[src/rtl/store_buffer_pkg.sv]
`default_nettype none
// ============================================================================
//  Module      : store_buffer_pkg
//  Description : Shared sizing constants for the posted-write store buffer.
//                SB_DEPTH lives beside WORD_WIDTH so every block sizes the
//                buffer from one place.
//  Revision    : 1.0  initial release
// ============================================================================
package store_buffer_pkg;

   // Datapath width shared by the CPU and data-memory bus.
   localparam int WORD_WIDTH = 32;

   // Store buffer entries; must be a power of two and at least 2.
   localparam int SB_DEPTH   = 4;

endpackage
`default_nettype wire

[src/rtl/sb_fifo.sv]
`default_nettype none
// ============================================================================
//  Module      : sb_fifo
//  Description : Circular FIFO of {address, data} store entries. Holds the
//                storage, head/tail pointers and occupancy count, and exposes
//                every entry with its occupied flag for load forwarding.
//  Revision    : 1.0  initial release
// ============================================================================
module sb_fifo
   import store_buffer_pkg::*;
#(
   parameter int W     = WORD_WIDTH,
   parameter int DEPTH = SB_DEPTH,
   parameter int PW    = $clog2(DEPTH)
) (
   input  logic                      clk,
   input  logic                      rst,
   input  logic                      push,
   input  logic [W-1:0]              push_addr,
   input  logic [W-1:0]              push_data,
   input  logic                      pop,
   output logic [W-1:0]              head_addr,
   output logic [W-1:0]              head_data,
   output logic                      empty,
   output logic                      full,
   output logic [PW:0]               count,
   output logic [PW-1:0]             tail_ptr,
   output logic [DEPTH-1:0][W-1:0]   entry_addr,
   output logic [DEPTH-1:0][W-1:0]   entry_data,
   output logic [DEPTH-1:0]          entry_valid
);

   logic [DEPTH-1:0][W-1:0] addr_mem;
   logic [DEPTH-1:0][W-1:0] data_mem;
   logic [PW-1:0]           head;
   logic [PW-1:0]           tail;
   logic [PW:0]             cnt;

   // Entry storage: written at tail on push, no reset needed since occupancy
   // is tracked by the pointers and count.
   always_ff @(posedge clk) begin
      if (push) begin
         addr_mem[tail] <= push_addr;
         data_mem[tail] <= push_data;
      end
   end

   // Pointer and occupancy bookkeeping; pointers wrap naturally at DEPTH.
   always_ff @(posedge clk) begin
      if (rst) begin
         head <= '0;
         tail <= '0;
         cnt  <= '0;
      end else begin
         if (push) tail <= tail + 1'b1;
         if (pop)  head <= head + 1'b1;
         case ({push, pop})
            2'b10:   cnt <= cnt + 1'b1;
            2'b01:   cnt <= cnt - 1'b1;
            default: cnt <= cnt;
         endcase
      end
   end

   // An entry is occupied when its distance from head is below the count.
   genvar i;
   generate
      for (i = 0; i < DEPTH; i++) begin : g_valid
         assign entry_valid[i] = ({1'b0, PW'(i) - head}) < cnt;
      end
   endgenerate

   assign head_addr  = addr_mem[head];
   assign head_data  = data_mem[head];
   assign empty      = (cnt == '0);
   assign full       = (cnt == (PW+1)'(DEPTH));
   assign count      = cnt;
   assign tail_ptr   = tail;
   assign entry_addr = addr_mem;
   assign entry_data = data_mem;

endmodule
`default_nettype wire

[src/rtl/store_buffer.sv]
`default_nettype none
// ============================================================================
//  Module      : store_buffer
//  Description : Posted-write store buffer between the CPU load/store port and
//                the data-memory bus. Accepts one store per cycle, drains in
//                FIFO order, and forwards the youngest buffered store to loads.
//  Revision    : 1.0  initial release
// ============================================================================
module store_buffer
   import store_buffer_pkg::*;
#(
   parameter int W     = WORD_WIDTH,
   parameter int DEPTH = SB_DEPTH,
   parameter int PW    = $clog2(DEPTH)
) (
   input  logic          clk,
   input  logic          rst,
   // CPU side
   input  logic          store_en,
   input  logic [W-1:0]  s_addr,
   input  logic [W-1:0]  s_data,
   input  logic          load_en,
   input  logic [W-1:0]  l_addr,
   output logic [W-1:0]  l_data,
   output logic          stall,
   // Memory side
   output logic          mem_wr_valid,
   output logic [W-1:0]  mem_wr_addr,
   output logic [W-1:0]  mem_wr_data,
   input  logic          mem_wr_ready,
   output logic [W-1:0]  mem_rd_addr,
   input  logic [W-1:0]  mem_rd_data,
   // Status
   output logic          sb_empty,
   output logic [PW:0]   sb_count
);

   logic                    push;
   logic                    pop;
   logic                    empty;
   logic                    full;
   logic [PW-1:0]           tail_ptr;
   logic [DEPTH-1:0][W-1:0] entry_addr;
   logic [DEPTH-1:0][W-1:0] entry_data;
   logic [DEPTH-1:0]        entry_valid;

   // Stall depends only on the registered full flag, so a pop in the same
   // cycle still rejects the store; the CPU retries next cycle.
   assign push  = store_en && !full;
   assign stall = store_en && full;
   assign pop   = !empty && mem_wr_ready;

   sb_fifo #(
      .W     (W),
      .DEPTH (DEPTH),
      .PW    (PW)
   ) u_fifo (
      .clk         (clk),
      .rst         (rst),
      .push        (push),
      .push_addr   (s_addr),
      .push_data   (s_data),
      .pop         (pop),
      .head_addr   (mem_wr_addr),
      .head_data   (mem_wr_data),
      .empty       (empty),
      .full        (full),
      .count       (sb_count),
      .tail_ptr    (tail_ptr),
      .entry_addr  (entry_addr),
      .entry_data  (entry_data),
      .entry_valid (entry_valid)
   );

   assign mem_wr_valid = !empty;
   assign sb_empty     = empty;
   assign mem_rd_addr  = l_addr;

   // Youngest-match forwarding: walk backwards from the entry just behind
   // tail so the first occupied word match is the most recent store.
   always_comb begin
      logic          found;
      logic [PW-1:0] idx;
      l_data = mem_rd_data;
      found  = 1'b0;
      idx    = '0;
      for (int k = 0; k < DEPTH; k++) begin
         idx = tail_ptr - PW'(k + 1);
         if (load_en && !found && entry_valid[idx] &&
             (entry_addr[idx][W-1:2] == l_addr[W-1:2])) begin
            l_data = entry_data[idx];
            found  = 1'b1;
         end
      end
   end

endmodule
`default_nettype wire

[config.mk]
export PLATFORM = asap7
export DESIGN_NAME = store_buffer
export DESIGN_NICKNAME = d
export VERILOG_FILES = /design/src/rtl/store_buffer_pkg.sv /design/src/rtl/sb_fifo.sv /design/src/rtl/store_buffer.sv
export SDC_FILE = /design/constraint.sdc
export NUM_CORES = 1
export LEC_CHECK = 0
export ABC_AREA = 0
export ABC_CLOCK_PERIOD_IN_PS = 605
export BUFFER_PORTS_ARGS = -buffer_cell BUFx2_ASAP7_75t_R
export CAP_MARGIN = 30
export CORE_MARGIN = 2
export CORE_UTILIZATION = 54
export CORNER = TC
export DETAILED_ROUTE_END_ITERATION = 16
export PLACE_DENSITY_LB_ADDON = 0.25
export SYNTH_ARGS = -nofsm -noshare
export SYNTH_HDL_FRONTEND = slang
export SYNTH_SLANG_ARGS = --single-unit
[constraint.sdc]
# times in ps, capacitances in fF
create_clock -name clk -period 605 [get_ports clk]
set_input_delay 30.25 -clock clk [delete_from_list [all_inputs] [get_ports clk]]
set_output_delay 30.25 -clock clk [all_outputs]
set_load 2 [all_outputs]
### Word level (Yosys, flattened, before mapping)

Index checks and enable logic that the tools add are counted.

* add/subtract/negate cells: 11
* order comparisons: 10
* eq/ne operators: 7
* muxes and demuxes: 40
* reduce and logical (&&, ||, !) cells: 22

Operators by type and width (count)
* 32-bit binary-select mux with 2-bit select: 10
* 32-bit 2-to-1 mux: 15
* 128-bit bitwise mux: 2
* 30-bit == test: 4
* 32-bit demux with 2-bit select: 1
* 1-bit logical AND: 15
* 2-bit by 3-bit < comparator with 1-bit output, second input constant: 5
* 2-bit by 3-bit < comparator with 1-bit output: 4
* 1-bit binary-select mux with 2-bit select: 4
* 1-bit 2-to-1 mux: 7
* 3-bit case mux with 2 select lines: 1
* 1-bit zero test: 5
* 2-bit by 1-bit adder with 2-bit output, second input constant: 2
* 1-bit by 2-bit subtractor with 2-bit output, first input constant: 2
* 2-bit subtractor, first input constant: 2
* 2-bit subtractor, second input constant: 2
* 3-bit by 1-bit adder with 3-bit output, second input constant: 1
* 3-bit == test, second input constant: 1
* 3-bit zero test: 1
* 3-bit by 1-bit subtractor with 3-bit output, second input constant: 1
* 2-bit by 1-bit == test with 1-bit output, second input constant: 1
* 2-bit == test, second input constant: 1
* 2-bit by 1-bit greater-or-equal comparator with 1-bit output, second input constant: 1
* 2-bit nonzero test: 1
* 2-bit by 1-bit subtractor with 2-bit output, second input constant: 1

* register bits: 263
* output and inout port bits: 134
* word-level logic and storage cells: 101

### Logic depth before layout (Yosys ltp)

Gate-level depths: netlist of run 1.

* depth in word-level cells: 22
* gate-level depth with buffers: 15
* mapped depth without buffers: 10

### Hierarchy

A second synthesis of run 1 with hierarchy kept.

* cells, all modules: 3348
* area total of the unflattened synthesis: 358.697 µm²

Modules (own cells, without submodules)
* sb_fifo: instances 1, cells each 1504, area an instance 183.008 µm², sequential area each 76.691 µm²
* store_buffer: instances 1, cells each 1844, area an instance 175.689 µm², sequential area each 0.000 µm²

### Worst setup path before layout of run 1

Ideal clock, no wire load.

* path kind: register -> output
* start: register u_fifo.tail[1], in the netlist u_fifo.tail_ptr[1]
* end: output l_data[0]
* data arrival time: 463.3 ps
* path slack: 111.4 ps
* cell stages (with the launch flop): 14
* path buffers: 4
* cell sequence: DFFHQNx1 -> INVx1 -> BUFx2 -> BUFx2 -> BUFx2 -> AO32x1 -> OR5x1 -> OR4x1 -> OR5x1 -> BUFx2 -> OA211x2 -> AOI21x1 -> AND3x1 -> OAI22x1

* word-level cells in the longest chain between the ends: 21

RTL lines
* from (decl): line sb_fifo.sv:36 `logic [PW-1:0] tail;`
* from (signal assigned): line sb_fifo.sv:55 `if (push) tail <= tail + 1'b1;`
* 2-bit by 1-bit subtractor with 2-bit output: line store_buffer.sv:88 `idx = tail_ptr - PW'(k + 1);`
* 32-bit binary-select mux with 2-bit select or 1-bit binary-select mux with 2-bit select (tied branches): line store_buffer.sv:90, store_buffer.sv:89
* 32-bit 2-to-1 mux (implied by the code) or 1-bit 2-to-1 mux (tied branches): line store_buffer.sv:90, store_buffer.sv:89
* 30-bit == test or 1-bit logical AND (tied branches): line store_buffer.sv:90, store_buffer.sv:89
* 1-bit logical AND: line store_buffer.sv:89 `if (load_en && !found && entry_valid[idx] &&`
* 1-bit 2-to-1 mux: line store_buffer.sv:89
* 1-bit zero test: line store_buffer.sv:89
* 1-bit logical AND (3 in a row): line store_buffer.sv:89
* 1-bit 2-to-1 mux: line store_buffer.sv:89
* 1-bit zero test: line store_buffer.sv:89
* 1-bit logical AND (3 in a row): line store_buffer.sv:89
* 1-bit 2-to-1 mux: line store_buffer.sv:89
* 1-bit zero test: line store_buffer.sv:89
* 1-bit logical AND (3 in a row): line store_buffer.sv:89
* 32-bit 2-to-1 mux *: line store_buffer.sv:89
* to (decl): line store_buffer.sv:24 `output logic [W-1:0] l_data,`

Every way passes the cells marked *; elsewhere a longest branch is shown, timed or not. The select of a mux whose other input is x is not followed.

### Final worst setup path of run 1

* start: register u_fifo.tail[0], in the netlist u_fifo.tail_ptr[0]
* end: output l_data[12]

The elaborated chain is that of the path after synthesis.

==> results by group, run 1 <==
Synthesis
  – Area contributors post-synth: DFFHQNx1 (23%), AO21x1 (16%), NOR2x1 (10%)
  – Synth Cell Area: 339 sq um
  – Syn nets: 3208
  – Adder and majority gate portion of the synthesized area: 0.116%
  – Post-Synthesis Cells: 3075
  – Syn_area_per_cell: 0.110 sq um
  – Fraction of registers with async set/reset: 0%
  – Main combinational cell family by area after synthesis: compound AO/OA/AOI/OAI gates
  – Post-synthesis xor/xnor area fraction: 5.63%
  – Share of the synthesized area in the top cell type: 22.6%
  – Main synth FF type: DFFHQNx1
  – Synth cell count leaders: AO21x1 (608), NOR2x1 (401), BUFx2 (295)
  – Synth unique cells: 38
  – Post-synthesis register bit count: 263
  – Synth Warn #: 1
  – Simple-gate share of the synthesized area: 24.8%
  – Largest area contributor in the netlist: DFFHQNx1
  – Post-synthesis compound-gate area fraction: 37.3%
  – Most frequent cell after synthesis: AO21x1
  – Post-synthesis sequential area ratio: 22.6%

Critical path
  – Cell count along the critical path: 13
  – Reg2reg end: u_fifo.entry_addr[16]
  – Crit Path Max Fanout: 185
  – Worst reg-to-reg setup slack: 102 ps
  – Critical Path Source Type: register
  – Worst path bufs/invs: 5
  – CP max stage delay: 77 ps
  – CP delay by family, top: buffers and inverters
  – Crit path DAT: 704 ps
  – CP Data Required Time: 575 ps
  – Worst reg2reg startpoint: u_fifo.tail_ptr[0]
  – Reg2Reg Depth: 9
  – Critical path's slowest cell: DFFHQNx3
  – Crit-path cells: BUFx12f > BUFx12f > BUFx10 > BUFx10 > NAND2x1 > OA211x2 > AO21x1 > AND5x1 > OA211x2 > AOI21x1 > AND3x1 > OAI22x1 > BUFx3
  – WS Path Type: register to output port
  – Critical Path End Type: output port

Routing
  – Drt initial violations: 816
  – DR WL/cell: 2.70 um
  – Routed Antenna Nets: 0
  – Vias post-DR: 29100
  – Residual DRC: 0
  – DR pass1 iterations: 4
  – Total wire length: 9630 um
  – Vias/cell: 8.15

Layout
  – Multi-input gate area: 231 sq um
  – Antenna cells: 0
  – Share of cells above drive strength 1: 37.8%
  – Final instance area: 386 sq um
  – Fill cells: 3296
  – Final #Nets: 3510
  – Reg area: 76.8 sq um
  – Area Overhead vs Synth: 13.9%
  – Non-Filler Instances: 3569

Die
  – Die ar.: 844 sq um
  – Die X: 29.1 um
  – Num ports: 267
  – Core Region: 621 sq um
  – Starting Density: 54.6%
  – Num rows: 92
  – Die extent in y: 29.1 um

Place
  – Placed instance area: 349 sq um
  – HPWL after DPL: 6390 um
  – GP Congestion: 0.617
  – Worst slack, placed: 21.6 ps
  – Placed instance count: 3276
  – # port buffers: 262

Clock network
  – Worst-path clk slew: 18 ps
  – # clock sinks: 263
  – Worst skew pair latency: 88 ps
  – H-Tree Depth: 1
  – Maximum root-to-sink buffer count: 3
  – Inserted Clock Buffers: 17
  – Clock root buffer: BUFx8
  – CTS tree: built

Power and ir drop
  – VDD IR max: 3.00 mV
  – Leak pwr: 344 nW
  – PD cells: 8660 nW/um^2

STA
  – F_max: 1360 MHz
  – RSZ-0062 raised after global routing: true
  – Slew Limit Headroom: -35.4%
  – Fin. max-slew vios: 99
  – Count of final setup violators: 32
  – Worst Tran Pin Value: 433 ps
  – Final hold vios: 0
  – Skew final: 9.30 ps
  – Final Worst Setup Slack: -129 ps
  – Min Tclk post-route: 734 ps
  – Final period utilization: 121%
  – WHS: 3.70 ps
  – Setup TNS: -2276 ps

GRT
  – Grt total ovfl: 0
  – Largest net degree at the start of global routing: 186
  – Global-route wire length before repair: 14200 um
  – Total GRT Usage: 13.0%
  – Vias in the first global route: 26200

Outcome
  – Run status: finished, violations left
  – Failing checks: max-slew violations, negative setup slack

Hold path
  – Hold Path Class: primary input to register
  – Hold Path End: u_fifo.entry_addr[118]
  – HP Start: s_addr[22]
  – Number of cells on the worst hold path: 4

Flow run
  – MaxCap Viol Count: 0
-- per-stage QoR --
| stage | utilization, % | power (W) |
|---|---|---|
| floorplan | - | 0.00256 |
| global placement | 56.1 | 0.00280 |
| detailed placement | 56.1 | 0.00282 |
| CTS | 61.5 | 0.00331 |
| global route | 62.2 | 0.00345 |
| finish | 62.2 | 0.00334 |
-- cells in the final DEF, fill, tap and decap left out, drive strengths merged, types with 7 or more instances in the layout --
| cell | n |
|---|---|
| NAND2 | 267 |
| XNOR2 | 83 |
| AOI21 | 88 |
| AND4 | 10 |
| OR4 | 13 |
| AND2 | 97 |
| DFFHQN | 263 |
| INV | 217 |
| AND3 | 45 |
| OA21 | 130 |
| XOR2 | 36 |
| BUF | 614 |
| OAI21 | 88 |
| OAI22 | 31 |
| OA211 | 266 |
| AO22 | 7 |
| OR3 | 32 |
| NOR2 | 401 |
| OR2 | 12 |
| AO21 | 608 |
| AND5 | 42 |
-- where the power goes --
group	leakage [nW]	switching [W]	total, W	internal (W)
sequential	60.7	0.000254	0.00109	0.000838
clock	10.0	0.000196	0.000410	0.000215
combinational	273	0.000860	0.00184	0.000983
-- tightest hold or removal path, delay by kind of cell --
family / cells / cell delay [ps]
AO/OA/AOI/OAI: 1 / 21
buffers and inverters: 3 / 54
-- how the worst max path moves through the flow --
stage / startpoint / end / slack (ps)
CTS: u_fifo.tail_ptr[0] / l_data[12] / -44
floorplan: u_fifo.tail_ptr[1] / l_data[0] / 111
global route: u_fifo.tail_ptr[0] / l_data[12] / -85
finish: u_fifo.tail_ptr[0] / l_data[12] / -129
global placement: u_fifo.tail_ptr[0] / l_data[30] / 30
detailed placement: u_fifo.tail_ptr[0] / l_data[30] / 22
-- routing by layer --
layer | wire (um) | up-vias | track usage [%]
M1 | - | 11200 | -
M2 | 3220 | 15600 | 28.2
M3 | 4840 | 2093 | 28.5
M4 | 1230 | 253 | 3.18
M5 | 344 | 2 | 2.79
M6 | 1 | 0 | 0
M7 | 0 | - | 0
-- registers in the layout (all words and copies together), names as in the netlist --
signal and cells:
u_fifo.count 3, u_fifo.head 2, u_fifo.entry_addr 128, u_fifo.entry_data 128
u_fifo.tail_ptr 2
-- repair_timing --
item,in CTS,in global routing
hold endpoints to repair,263,10
pin swaps,18,28
gates resized for setup,139,37
cloned,27,7
setup endpoints to repair,32,32
setup buffers,31,4
hold buffers,192,4
-- layout make-up --
class | instances | area share (%)
timing repair buffer | 593 | 14.7
multi-input combinational | 2291 | 59.9
clock buffer | 21 | 1.55
inverter | 210 | 2.43
clock inverter | 6 | 0.143
sequential | 263 | 19.9
tap | 184 | 1.39
timing repair inverter | 1 | 0.0227
-- cell families (layout without fill, tap and decap cells) --
group	after synthesis	count (layout)
AOI/OAI and AO/OA	1236	1236
and+or+nand+nor	933	933
buffers and inverters	521	831
DFF	263	263
xor gates and xnor gates	119	119
adders and majority gates	3	3
(Power assumes the default switching activity.)
==> run 2: changes to the inputs <==
--- a/config.mk
+++ b/config.mk
@@ -13,7 +13,7 @@
 export CORE_UTILIZATION = 54
 export CORNER = TC
 export DETAILED_ROUTE_END_ITERATION = 16
-export PLACE_DENSITY_LB_ADDON = 0.25
+export PLACE_DENSITY = 0.74
 export SYNTH_ARGS = -nofsm -noshare
 export SYNTH_HDL_FRONTEND = slang
 export SYNTH_SLANG_ARGS = --single-unit
==> run 2 against run 1 <==
Net effect: hold slack lost 1.4 ps; register-to-register slack worse by 37 ps; clock power increased by 6.6%; the flow still finishes with violations (max-slew violations, negative setup slack); critical path type unchanged; utilization is 0.42 points lower; combinational power is essentially flat; flip-flop and latch count did not move; largest cell class unchanged; non-clock buffer count grew 4.
==> results by group, run 2 (synthesis gave the netlist of run 1 again) <==
Die
  – Die X: 29.1 um
  – Core Region: 621 sq um
  – Die ar.: 844 sq um
  – Starting Density: 54.6%
  – Num rows: 92
  – Die extent in y: 29.1 um
  – Num ports: 267

Place
  – GP Congestion: 0.625
  – HPWL after DPL: 6500 um
  – # port buffers: 262
  – Worst slack, placed: 18.6 ps

Critical path
  – Worst path bufs/invs: 5
  – CP Data Required Time: 575 ps
  – Worst reg2reg startpoint: u_fifo.tail_ptr[1]
  – Reg2Reg Depth: 9
  – Critical Path Source Type: register
  – WS Path Type: register to output port
  – CP max stage delay: 77 ps
  – Worst reg-to-reg setup slack: 64 ps
  – Critical path's slowest cell: DFFHQNx3
  – Crit path DAT: 646 ps
  – Crit-path cells: BUFx12f > BUFx3 > BUFx10 > BUFx6f > NAND2x1 > OA211x2 > AO21x1 > AND5x1 > OA211x2 > AOI21x1 > AND3x1 > OAI22x1 > BUFx3
  – Reg2reg end: u_fifo.entry_addr[118]
  – CP delay by family, top: buffers and inverters
  – Critical Path End Type: output port
  – Crit Path Max Fanout: 146

STA
  – RSZ-0062 raised after global routing: true
  – F_max: 1480 MHz
  – Final Worst Setup Slack: -71.4 ps
  – Min Tclk post-route: 676 ps
  – Slew Limit Headroom: -5.42%
  – Final hold vios: 0
  – Worst Tran Pin Value: 337 ps
  – Fin. max-slew vios: 73
  – WHS: 2.28 ps
  – Count of final setup violators: 32
  – Skew final: 7.57 ps
  – Final period utilization: 112%

Power and ir drop
  – Leak pwr: 335 nW
  – Clk network pwr share: 13.0%
  – P_sw: 0.00131 W
  – Int Power: 0.00206 W
  – Power share of the combinational group: 54.5%
  – Seq pwr share: 32.6%
  – VDD IR max: 3.22 mV
  – Total power draw: 0.00336 W
  – Net Sw Frac: 38.9%
  – PD cells: 8770 nW/um^2

Layout
  – Area Overhead vs Synth: 13.1%
  – Share of cells above drive strength 1: 37.9%
  – Most common cell after layout, fill and taps aside: AO21x1
  – Most frequent cells in the layout: AO21x1 (603), BUFx2 (464), NOR2x1 (401)
  – Antenna cells: 0
  – Fill cells: 3273
  – Final #Nets: 3514
  – Reg area: 76.8 sq um
  – Multi-input gate area: 231 sq um

Clock network
  – Worst skew pair latency: 89 ps
  – Worst-path clk slew: 16 ps
  – CTS tree: built
  – Maximum root-to-sink buffer count: 3
  – Clock root buffer: BUFx8
  – # clock sinks: 263
  – H-Tree Depth: 1
  – Inserted Clock Buffers: 17

Routing
  – Total wire length: 9500 um
  – Drt initial violations: 737
  – Vias post-DR: 29500
  – DR pass1 iterations: 5
  – Residual DRC: 0
  – Routed Antenna Nets: 0
  – Vias/cell: 8.24
  – DR WL/cell: 2.66 um

Flow run
  – MaxCap Viol Count: 0

GRT
  – Global-route wire length before repair: 14100 um
  – Total GRT Usage: 12.9%
  – Grt total ovfl: 0
  – Largest net degree at the start of global routing: 147
  – Vias in the first global route: 26500

Hold path
  – Hold Path End: u_fifo.entry_addr[8]
  – HP Start: s_addr[8]
  – Number of cells on the worst hold path: 4
  – Hold Path Class: primary input to register

Outcome
  – Failing checks: max-slew violations, negative setup slack
  – Run status: finished, violations left
==> run 2: cell types whose count changed in the layout (fill, tap and decap cells not counted), sizes merged <==
cell	previous run	this run
INV	217	214
BUF	614	624
==> run 2: per-layer routing <==
layer	vias to the layer above	track usage (%)	wire length (um)	share of wire, %
M7	-	0.0867	6	0.063
M6	4	0.0729	6	0.063
M5	10	2.97	359	3.8
M4	281	3.35	1210	13
M3	2184	28.3	4820	51
M2	15800	27.4	3100	33
M1	11200	-	-	-
==> run 2: layout make-up <==
type	count	share of cell area [%]
clock buffer	27	1.82
timing repair inverter	1	0.0228
clock inverter	3	0.0836
inverter	210	2.45
sequential	263	20.0
multi-input combinational	2291	60.3
timing repair buffer	597	13.9
tap	184	1.40
==> run 2: through the flow <==
stage	instance area, sq um	instances	setup TNS (ps)	util [%]
after floorplan	339	3075	0	-
after global placement	349	3276	0	56.2
after detailed placement	349	3276	0	56.2
after CTS	381	3559	-1333	61.3
after global routing	384	3576	-1708	61.8
final	384	3576	-1712	61.8
==> run 2: worst max path at each step <==
stage	from	endpoint	slack, ps	cells past startpoint
after floorplan	u_fifo.tail_ptr[1]	l_data[0]	111	13
after global placement	u_fifo.tail_ptr[0]	l_data[30]	24	14
after detailed placement	u_fifo.tail_ptr[0]	l_data[20]	19	15
after CTS	u_fifo.tail_ptr[0]	l_data[6]	-44	13
after global routing	u_fifo.tail_ptr[0]	l_data[26]	-57	15
final	u_fifo.tail_ptr[0]	l_data[21]	-71	13
==> run 2: worst register-to-register path, stage delays in order, from the launching register on <==
cell	delay, ps
DFFHQNx3	94
INVx8	26
BUFx12f	33
BUFx3	45
BUFx3	69
AND3x1	68
BUFx6f	37
NOR2x1	112
AO21x1	29
BUFx2	21
==> run 2: timing repair <==
action / CTS / global route
hold endpoints to repair: 263 / 21
endpoints found under the setup margin: 32 / 32
hold buffers: 222 / 7
pin swaps: 17 / 13
gates cloned: 16 / 1
setup buffers: 15 / 8
gates resized for setup: 97 / 20
==> run 2: power groups by stage <==
stage	clock network, W	logic (W)	registers (W)
2_1_floorplan	0	0.00149	0.00107
3_3_place_gp	0	0.00170	0.00110
3_5_place_dp	0	0.00172	0.00111
4_1_cts	0.000438	0.00180	0.00109
5_1_grt	0.000454	0.00190	0.00111
6_report	0.000437	0.00183	0.00109
==> run 3: changes to the inputs <==
--- a/config.mk
+++ b/config.mk
@@ -14,6 +14,8 @@
 export CORNER = TC
 export DETAILED_ROUTE_END_ITERATION = 16
 export PLACE_DENSITY = 0.74
+export SETUP_SLACK_MARGIN = 50.0
 export SYNTH_ARGS = -nofsm -noshare
 export SYNTH_HDL_FRONTEND = slang
 export SYNTH_SLANG_ARGS = --single-unit
+export TNS_END_PERCENT = 10
==> run 3 against run 2 <==
Net effect: the flow still finishes with violations (max-slew violations, negative setup slack); critical endpoint is now l_data[10]; setup slack lost 5.9 ps; clock power is essentially flat; cell count is essentially flat; clock skew is 0.75 ps higher; non-clock buffer count fell by 3; first-iteration DRC count grew 1.4%; global-route usage is essentially flat; hold slack worse by 0.13 ps; combinational power barely moved; register-to-register slack gained 2 ps; clock-buffer cell count did not move.
==> results by group, run 3 (synthesis gave the netlist of run 1 again) <==
STA
  – RSZ-0062 raised after global routing: true
  – Count of final setup violators: 32
  – Skew final: 8.32 ps
  – Fin. max-slew vios: 58
  – Final period utilization: 113%
  – Final hold vios: 0
  – F_max: 1470 MHz
  – Slew Limit Headroom: -8.74%
  – Worst Tran Pin Value: 348 ps
  – Min Tclk post-route: 682 ps
  – Final Worst Setup Slack: -77.2 ps

Hold path
  – Hold Path Class: primary input to register

Outcome
  – Run status: finished, violations left
  – Failing checks: max-slew violations, negative setup slack

Critical path
  – Crit Path Max Fanout: 146
  – Crit path DAT: 652 ps
  – Worst reg2reg startpoint: u_fifo.tail_ptr[1]
  – Critical Path Source Type: register
  – Reg2Reg Depth: 9
  – CP Data Required Time: 575 ps
  – WS Path Type: register to output port
  – Critical Path End Type: output port
  – CP Capture Point: l_data[10]
  – Critical Path Source: u_fifo.tail_ptr[0]
  – Worst reg-to-reg setup slack: 66 ps
  – Reg2reg end: u_fifo.entry_addr[118]

Routing
  – DR pass1 iterations: 4
  – Vias/cell: 8.22
  – M2 WL: 3140 um
  – Routed Antenna Nets: 0
  – DR WL/cell: 2.67 um
  – Wire length on M3: 4840 um
  – Residual DRC: 0
  – M4 routed wirelength: 1180 um
  – Total wire length: 9540 um
  – Vias post-DR: 29400
  – Drt initial violations: 747

Clock network
  – Inserted Clock Buffers: 17
  – Worst-path clk slew: 17 ps
  – Worst skew pair latency: 90 ps
  – Clock root buffer: BUFx8
  – Maximum root-to-sink buffer count: 3
  – CTS tree: built
  – H-Tree Depth: 1
  – # clock sinks: 263

Place
  – Worst slack, placed: 18.6 ps
  – # port buffers: 262
  – Placed instance count: 3276
  – GP Congestion: 0.625
  – HPWL after DPL: 6500 um

Power and ir drop
  – Total power draw: 0.00336 W
  – Leak pwr: 333 nW
  – PD cells: 8770 nW/um^2
  – VDD IR max: 3.22 mV

Die
  – Starting Density: 54.6%
  – Core Region: 621 sq um
  – Num rows: 92
  – Die ar.: 844 sq um
  – Die extent in y: 29.1 um
  – Num ports: 267
  – Die X: 29.1 um

Layout
  – Antenna cells: 0
  – Area Overhead vs Synth: 12.8%
  – Fin util: 61.6%
  – Most common cell after layout, fill and taps aside: AO21x1
  – Non-Filler Instances: 3573
  – Most frequent cells in the layout: AO21x1 (604), BUFx2 (468), NOR2x1 (401)
  – Share of cells above drive strength 1: 37.8%
  – Fill cells: 3285
  – Final #Nets: 3511

GRT
  – Largest net degree at the start of global routing: 147
  – Total GRT Usage: 12.9%
  – Grt total ovfl: 0
  – Global-route wire length before repair: 14100 um
  – Vias in the first global route: 26500

Flow run
  – MaxCap Viol Count: 0
## run 3: cell types whose count changed in the layout (fill, tap and decap cells not counted), moves of 3 or more
cell	delta
BUFx12f	-3
BUFx2	+4
BUFx4f	+3
NAND2x1	+3
BUFx6f	-5
BUFx3	-3
NAND2x2	-3
## run 3: worst min-delay path by stage
stage                     startpoint                     end  cells past startpoint
after floorplan           s_data[24]   u_fifo.entry_data[56]                      1
after detailed placement  s_addr[16]  u_fifo.entry_addr[112]                      2
after CTS                  s_addr[3]    u_fifo.entry_addr[3]                      4
final                      s_addr[8]   u_fifo.entry_addr[72]                      4
after global routing       s_addr[3]    u_fifo.entry_addr[3]                      4
after global placement     s_data[5]    u_fifo.entry_data[5]                      2
## run 3: per-layer routing
layer | share of wire (%) | track usage, % | up-vias
M4 | 12 | 3.32 | 287
M6 | 0.084 | 0.0729 | 2
M5 | 3.8 | 2.97 | 4
M3 | 51 | 28.2 | 2117
M2 | 33 | 27.5 | 15800
M1 | - | - | 11200
M7 | 0.042 | 0.0867 | -
## run 3: repair_timing
action | 4_1_cts | 5_1_grt
setup buffers | 15 | 2
pin swaps | 16 | 8
gates cloned | 16 | 4
hold buffers | 222 | 7
endpoints found under the hold margin | 263 | 21
endpoints found under the setup margin | 32 | 32
resized for setup | 84 | 17
## run 3: power by group
group	switching (W)	internal, W	total, W
Clock	0.000193	0.000245	0.000437
Combinational	0.000857	0.000969	0.00183
Sequential	0.000255	0.000839	0.00109
Total	0.00130	0.00205	0.00336
## run 3: per-stage QoR
| step | area, sq um | hold slack (ps) | setup TNS, ps |
|---|---|---|---|
| floorplan | 339 | 38.5 | 0 |
| global placement | 349 | 59.8 | 0 |
| detailed placement | 349 | 60.0 | 0 |
| CTS | 380 | 0.00386 | -1401 |
| global route | 383 | 0.157 | -2069 |
| finish | 383 | 2.15 | -2043 |
## run 3: cell type report
| type | instances | area [sq um] | area share [%] |
|---|---|---|---|
| well taps | 184 | 5.37 | 1.40 |
| repair buffers | 594 | 52.6 | 13.7 |
| inverters | 210 | 9.39 | 2.45 |
| flip-flops and latches | 263 | 76.8 | 20.1 |
| repair inverters | 1 | 0.0875 | 0.0229 |
| clock inverters | 3 | 0.321 | 0.0838 |
| clock buffers | 27 | 7.00 | 1.83 |
| multi-input cells | 2291 | 231 | 60.4 |
## run 3: worst max-delay path: stages, from the launching register on
cell and delay (ps):
DFFHQNx3 77, BUFx12f 29, BUFx3 21, BUFx10 33, BUFx6f 51, NAND2x1 63, OA211x2 37, AO21x1 18
AND5x1 41, OA211x2 29, AOI21x1 11, AND3x1 21, OAI22x1 12, BUFx2 25
